<file path="src/rtl/adc_sample_averager.sv">
// Block averager for ADC121S101 frames: extracts the sample field, averages 2^AVG_LOG2 samples,
// presents the mean on a valid/ready port. Optional min/max tracking under `ADC_MINMAX_EN.
module adc_sample_averager #(
    parameter int SAMPLE_W   = 12,
    parameter int SAMPLE_LSB = 1,
    parameter int AVG_LOG2   = 4
) (
    input  logic                clk,
    input  logic                reset,
    input  logic                enable,
    input  logic                in_valid,
    input  logic [15:0]         in_data,
    output logic                out_valid,
    input  logic                out_ready,
    output logic [SAMPLE_W-1:0] out_avg,
    output logic                overrun,
    input  logic                clr_overrun,
    output logic [SAMPLE_W-1:0] out_min,
    output logic [SAMPLE_W-1:0] out_max
);

    localparam int ACC_W = SAMPLE_W + AVG_LOG2;
    // A zero-width counter is illegal; with AVG_LOG2=0 the 1-bit count simply stays at 0.
    localparam int CNT_W = (AVG_LOG2 > 0) ? AVG_LOG2 : 1;
    localparam logic [CNT_W-1:0] CNT_LAST = CNT_W'((1 << AVG_LOG2) - 1);

    typedef enum logic {IDLE, ACCUM} state_t;

    state_t              state, state_next;
    logic [ACC_W-1:0]    acc, acc_next, sum;
    logic [CNT_W-1:0]    count, count_next;
    logic [SAMPLE_W-1:0] sample, mean;
    logic                take, block_done, out_load, out_drop;
    logic                unused_frame_bits;

    assign sample            = in_data[SAMPLE_LSB +: SAMPLE_W];
    assign unused_frame_bits = ^in_data;
    assign sum               = acc + ACC_W'(sample);
    assign mean              = SAMPLE_W'(sum >> AVG_LOG2);

    always_comb begin
        state_next = state;
        acc_next   = acc;
        count_next = count;
        take       = 1'b0;
        block_done = 1'b0;
        case (state)
            IDLE: begin
                if (enable) begin
                    state_next = ACCUM;
                    take       = in_valid;
                end
            end
            ACCUM: begin
                if (!enable) begin
                    state_next = IDLE;
                    acc_next   = '0;
                    count_next = '0;
                end else begin
                    take = in_valid;
                end
            end
            default: state_next = IDLE;
        endcase
        if (take) begin
            if (count == CNT_LAST) begin
                block_done = 1'b1;
                acc_next   = '0;
                count_next = '0;
            end else begin
                acc_next   = sum;
                count_next = count + CNT_W'(1);
            end
        end
    end

    // A finished block is only dropped when the previous result is still unaccepted.
    assign out_load = block_done && (!out_valid || out_ready);
    assign out_drop = block_done && out_valid && !out_ready;

    always_ff @(posedge clk) begin
        if (reset) begin
            state     <= IDLE;
            acc       <= '0;
            count     <= '0;
            out_valid <= 1'b0;
            out_avg   <= '0;
            overrun   <= 1'b0;
        end else begin
            state <= state_next;
            acc   <= acc_next;
            count <= count_next;
            if (out_load) begin
                out_valid <= 1'b1;
                out_avg   <= mean;
            end else if (out_ready) begin
                out_valid <= 1'b0;
            end
            if (out_drop)
                overrun <= 1'b1;
            else if (clr_overrun)
                overrun <= 1'b0;
        end
    end

`ifdef ADC_MINMAX_EN
    logic [SAMPLE_W-1:0] run_min, run_max, blk_min, blk_max;
    logic                first;

    // count==0 marks the first sample of a block, so stale extremes from a discarded block never leak.
    always_comb begin
        first   = (count == '0);
        blk_min = (first || sample < run_min) ? sample : run_min;
        blk_max = (first || sample > run_max) ? sample : run_max;
    end

    always_ff @(posedge clk) begin
        if (reset) begin
            run_min <= '0;
            run_max <= '0;
            out_min <= '0;
            out_max <= '0;
        end else begin
            if (take) begin
                run_min <= blk_min;
                run_max <= blk_max;
            end
            if (out_load) begin
                out_min <= blk_min;
                out_max <= blk_max;
            end
        end
    end
`else
    assign out_min = '0;
    assign out_max = '0;
`endif

endmodule

</file>
<file path="config.mk">
export PLATFORM = asap7
export DESIGN_NAME = adc_sample_averager
export DESIGN_NICKNAME = d
export VERILOG_FILES = /design/src/rtl/adc_sample_averager.sv
export SDC_FILE = /design/constraint.sdc
export NUM_CORES = 1
export LEC_CHECK = 0
export BUFFER_PORTS_ARGS = -buffer_cell BUFx2_ASAP7_75t_R
export CELL_PAD_IN_SITES_DETAIL_PLACEMENT = 1
export CELL_PAD_IN_SITES_GLOBAL_PLACEMENT = 2
export CORE_UTILIZATION = 35
export CORNER = BC
export DETAILED_ROUTE_END_ITERATION = 12
export PLACE_DENSITY_LB_ADDON = 0.1
export SETUP_SLACK_MARGIN = 15.0
export SLEW_MARGIN = 20
export SYNTH_ARGS = -nofsm -noshare
export SYNTH_HDL_FRONTEND = slang
export SYNTH_SLANG_ARGS = --single-unit
</file>
<file path="constraint.sdc">
# times in ps, capacitances in fF
create_clock -name clk -period 290 [get_ports clk]
set_input_delay 43.5 -clock clk [delete_from_list [all_inputs] [get_ports clk]]
set_output_delay 43.5 -clock clk [all_outputs]
set_load 0.5 [all_outputs]
</file>
# ---- Word-level counts from Yosys, hierarchy flattened
# Cells that the tools add are included.
dict set report totals {
  elab_cells 36
  ff_bits 35
  out_inout_bits 38
  inputBits 22
}
dict set report op_classes {
  reduce_logical 10
  addsub 2
  mux 16
  eq_ne 2
}
# cell n
set op_table {}
lappend op_table {{$mux W16} 4}
lappend op_table {{$add A16 B12 Y16} 1}
lappend op_table {{$mux W4} 4}
lappend op_table {{$mux W1} 8}
lappend op_table {{$reduce_bool A2 Y1} 3}
lappend op_table {{$add A4 B1 Y4 const B} 1}
lappend op_table {{$eq A4 B4 Y1 const B} 1}
lappend op_table {{$logic_and A1 B1 Y1} 3}
lappend op_table {{$logic_not A1 Y1} 2}
lappend op_table {{$ne A2 B1 Y1 const B} 1}
lappend op_table {{$reduce_and A2 Y1} 1}
lappend op_table {{$logic_or A1 B1 Y1} 1}

# ---- Logic depth before layout (Yosys ltp)
dict set report depth {
  word_depth 6
  mapped_depth 10
  ltp_nobuf 10
}

# ---- Worst setup path after synthesis
# Ideal clock, no wire load.
dict set report synth_path {
  path_type {register to register}
  start {register acc[0]}
  end {register acc[8]}
  t_required_ps 275.0
  stages_incl_launch_ff 11
  path_buffers 0
  setup_ps 15.0
  slack_ps 53.8
  synth_period_minus_slack_ps 236.2
  arrival_time_ps 221.1
  cell_sequence {DFFHQNx1 > INVx1 > AND2x2 > FAx1 > INVx1 > MAJx2 > MAJx2 > AO21x1 > XOR2x2 > AO22x1 > AND2x2}
}
dict set report synth_between {
  elab_chain_len 3
}
# item line
set synth_rtl {}
lappend synth_rtl {{start, declared} 30} ;# logic [ACC_W-1:0] acc, acc_next, sum;
lappend synth_rtl {{start signal, assigned} 91} ;# acc <= acc_next;
lappend synth_rtl {{$add A16 B12 Y16} 38} ;# assign sum = acc + ACC_W'(sample);
lappend synth_rtl {{$mux W16} 66} ;# if (count == CNT_LAST) begin
lappend synth_rtl {{$mux W16} 65} ;# if (take) begin
# Every way passes these cells.
# A chain may end at the register's enable or synchronous reset.

# ---- Worst setup path after layout
dict set report layout_path {
  start {register acc[0]}
  end {register acc[10]}
}
# Same word-level chain as after synthesis.

==> results summary <==
The delay of the slowest cell on the worst path came out at 48 ps. The clock transition time at the flip-flop clock pins of the worst setup and hold paths came out at 29 ps. The worst setup path is of the flip-flop to flip-flop kind. The detailed-route via count is 2569. The endpoint required time on the critical path came out at 320 ps. The measured slew at the worst slew-check pin came out at 62.6 ps. The number of library cell types mapped by synthesis came out at 38.

The number of stages on the worst setup path is 10. TritonCTS built the clock tree. The count of TritonRoute iterations in the first routing pass came out at 2.

The HPWL reported at the end of detailed placement is 583 um. Counting every instance in the synthesized netlist gives 303. The count of hold buffers inserted by post-cts repair came out at 0. The worst relative slew slack came out at 80.4%. The die outline area is 150 um2. The total design power is 450 uW. Across the VDD grid, the largest voltage drop is 2.48 mV. The areal power density over the cells came out at 11200 nW/um2. The remaining global-route overflow is 0.

The first-pass GRT wire length is 1.17 mm. The run finished with clean final reports. Broken down by cell family, the worst path's largest delay share belongs to adder cells.

The number of buffers on the longest clock path came out at 2. The power share of the sequential group came out at 44.4%. The depth of the worst hold-timing path came out at 3. From left edge to right edge, the die measures 12.2 um. The clock period minus worst slack came out at 253 ps.

STA classifies the critical path endpoint as a flip-flop. The number of nets in the finished design is 357. The cell area that synthesis handed to floorplanning was 36.7 um2.

The static leakage came out at 0.0254 uW. The post-route antenna net violation count came out at 0. The placer's final routability congestion estimate came out at 0.583. The highest clock rate is 3.95 GHz. The portion of the post-synthesis area used by sequential elements is 27.8%. The total number of placement rows is 37. The flip-flop cell with the highest count after synthesis is DFFHQNx1_ASAP7_75t_R.

The detailed router's first-iteration violation count came out at 53. The number of cells after detailed placement came out at 401. The number of failing hold endpoints at the final stage came out at 0. The slowest stage of the critical path belongs to the cell DFFHQNx1_ASAP7_75t_R. The number of resized instances in the post-cts repair step is 0. The initial core utilization is 36.0%. The post-CTS setup buffer count is 0. The ratio of final minimum period to clock period is 87.4%. The area of the placeable core came out at 102 um2.

The clock tree skew after final layout is 3.63 ps. The share of flip-flops with an asynchronous set or reset after synthesis is 0%. CTS placed an instance of BUFx2_ASAP7_75t_R at the clock tree root. The number of non-filler instances in the completed layout is 409. The power share of the combinational group came out at 30.8%.

The area growth from synthesis to layout is 10.1%. With fillers left out, the area of the finished cells amounts to 40.4 um2. The die extent in y is 12.2 um.

The count of final setup violators is 0. The number of top-level pins is 60. The clock drives 35 sinks. The number of diodes is 0. The final-layout setup total negative slack came out at 0 ps. The wire length per cell came out at 1.82 um. The critical path goes through INVx1 > AND2x2 > FAx1 > INVx1 > MAJx2 > MAJx2 > AO21x1 > AO21x1 > XNOR2x2 > OAI22x1.

The max-slew violation total from the final report came to 0. Entering global routing, the biggest net connects 17 pins. For this block, the routed nets add up to 746 um of wire. The largest fanout of any net on the critical path is 4. The total placed instance area came out at 39.7 um2. Leaving out fill and tap cells, the most frequent cells in the layout are 41 x INVx1_ASAP7_75t_R, 36 x BUFx2_ASAP7_75t_R, 35 x DFFHQNx1_ASAP7_75t_R.

The via count of the first global-routing pass is 2599. Leaving out fill and tap cells, the most frequent cell in the layout is INVx1_ASAP7_75t_R. The number of buffers and inverters on the critical path is 2. Of the cells placed in the final design, the portion with a size suffix greater than 1 is 38.5%.

The number of maximum-capacitance violations is 0. The quantity of I/O buffers inserted on ports came out at 31. Counting cells, the worst reg-to-reg path comes to 10. For this run, the total global-route usage over all layers was measured as 6.08%. In the routed design, unresolved DRC markers number 0. The nature of the critical path startpoint is a flip-flop.

For this design the total switching power over the nets is 151 uW. The post-synthesis area per instance came out at 0.121 um2. Setup repair after global routing left no endpoint under its margin. The data arrival time at the worst-slack endpoint came out at 283 ps.

The internal power of the cells totals 300 uW. The mean number of vias per cell is 6.28. The clock reaches the later pin of the worst-skew pair after 40 ps. The register bit count reported by yosys is 35. The class of the tightest hold or removal check is input pin to flip-flop. The level count of the clock H-tree came out at 2. The number of warnings issued by yosys came out at 1. The number of buffers created by CTS is 5. The net switching fraction of the power came out at 33.5%. Per report_power, the clock group accounts for 24.8% of the total.
final timing paths:
check         startpoint      end  slack (ps)
max               acc[0]  acc[10]          37
min          clr_overrun  overrun          18
max reg2reg       acc[0]  acc[10]          37
min reg2reg      acc[10]  acc[10]          41
state kept, by name, indices dropped and copies added, names as in the netlist:
name	count
overrun	1
acc	16
state	1
out_valid	1
count	4
out_avg	12
final cells by class:
cell class              instances  area [um2]
well taps                      74        2.16
flip-flops and latches         35        10.2
clock buffers                   6       0.481
tie cells                      24        1.05
fillers                       669        61.6
repair buffers                 33        2.43
clock inverters                 2       0.190
inverters                      42        1.88
multi-input cells             193        22.0
worst register-to-register path: cells and delay by family, from the launching register on:
kind,cells,stage delay [ps]
XOR/XNOR,1,24
AO/OA/AOI/OAI,3,65
AND/OR/NAND/NOR,1,18
buffers and inverters,2,22
adder cells (fa/ha/maj),3,66
flip-flops,1,48
cell usage after synthesis (2+ instances only):
| cell | n | share of area [%] |
|---|---|---|
| OR2x2_ASAP7_75t_R | 6 | 1.4 |
| XNOR2x2_ASAP7_75t_R | 15 | 6.6 |
| NAND2x1_ASAP7_75t_R | 9 | 2.1 |
| OR2x4_ASAP7_75t_R | 2 | 0.64 |
| OA21x2_ASAP7_75t_R | 14 | 3.9 |
| AO31x2_ASAP7_75t_R | 2 | 1.3 |
| AO32x1_ASAP7_75t_R | 7 | 2.2 |
| AND3x1_ASAP7_75t_R | 5 | 1.2 |
| AND4x1_ASAP7_75t_R | 3 | 0.84 |
| AND2x2_ASAP7_75t_R | 22 | 5.3 |
| AOI21x1_ASAP7_75t_R | 8 | 2.5 |
| AOI22x1_ASAP7_75t_R | 2 | 0.80 |
| OA211x2_ASAP7_75t_R | 12 | 3.8 |
| XOR2x2_ASAP7_75t_R | 5 | 2.2 |
| OAI22x1_ASAP7_75t_R | 3 | 1.2 |
| AO211x2_ASAP7_75t_R | 2 | 1.3 |
| OR3x2_ASAP7_75t_R | 2 | 0.56 |
| MAJx2_ASAP7_75t_R | 2 | 0.72 |
| DFFHQNx1_ASAP7_75t_R | 35 | 28 |
| OR3x1_ASAP7_75t_R | 16 | 3.8 |
| OR4x1_ASAP7_75t_R | 3 | 0.84 |
| NOR2x1_ASAP7_75t_R | 12 | 2.9 |
| OAI21x1_ASAP7_75t_R | 8 | 2.5 |
| BUFx2_ASAP7_75t_R | 28 | 5.6 |
| INVx1_ASAP7_75t_R | 41 | 4.9 |
| AO22x1_ASAP7_75t_R | 11 | 3.9 |
| AOI211x1_ASAP7_75t_R | 3 | 1.4 |
| AO21x1_ASAP7_75t_R | 13 | 3.1 |
| BUFx6f_ASAP7_75t_R | 3 | 1.2 |
layer usage:
layer | track usage, % | up-vias | wire length [um]
M3 | 11.7 | 101 | 340
M2 | 14.0 | 1383 | 330
M7 | 0 | - | 0
M6 | 0 | 0 | 0
M1 | - | 1046 | -
M5 | 1.91 | 0 | 33
M4 | 2.03 | 39 | 41
kinds of logic after synthesis:
kind of cell             after synthesis  share of synthesized area [%]
adder cells (fa/ha/maj)                3                           1.27
AO/OA/AOI/OAI                         88                           29.4
flip-flops                            35                           27.8
AND/OR/NAND/NOR                       81                           20.0
other                                  1                          0.119
XOR/XNOR                              21                           9.23
buffers and inverters                 74                           12.1
power groups by stage:
stage / Clock [uW] / Sequential (uW) / Combinational [uW]
floorplan: 0 / 207 / 129
global placement: 0 / 207 / 139
detailed placement: 0 / 207 / 139
CTS: 114 / 200 / 140
global route: 120 / 200 / 146
finish: 112 / 200 / 139
through the flow:
step	worst slack, ps	hold WS, ps	utilization (%)
after floorplan	53.8	38.9	-
after global placement	37.0	39.9	38.9
after detailed placement	35.7	40.6	38.9
after CTS	35.7	17.9	39.6
after global routing	28.0	16.9	39.6
final	36.6	18.2	39.6
Note: power is estimated with default switching activity, not from simulation.
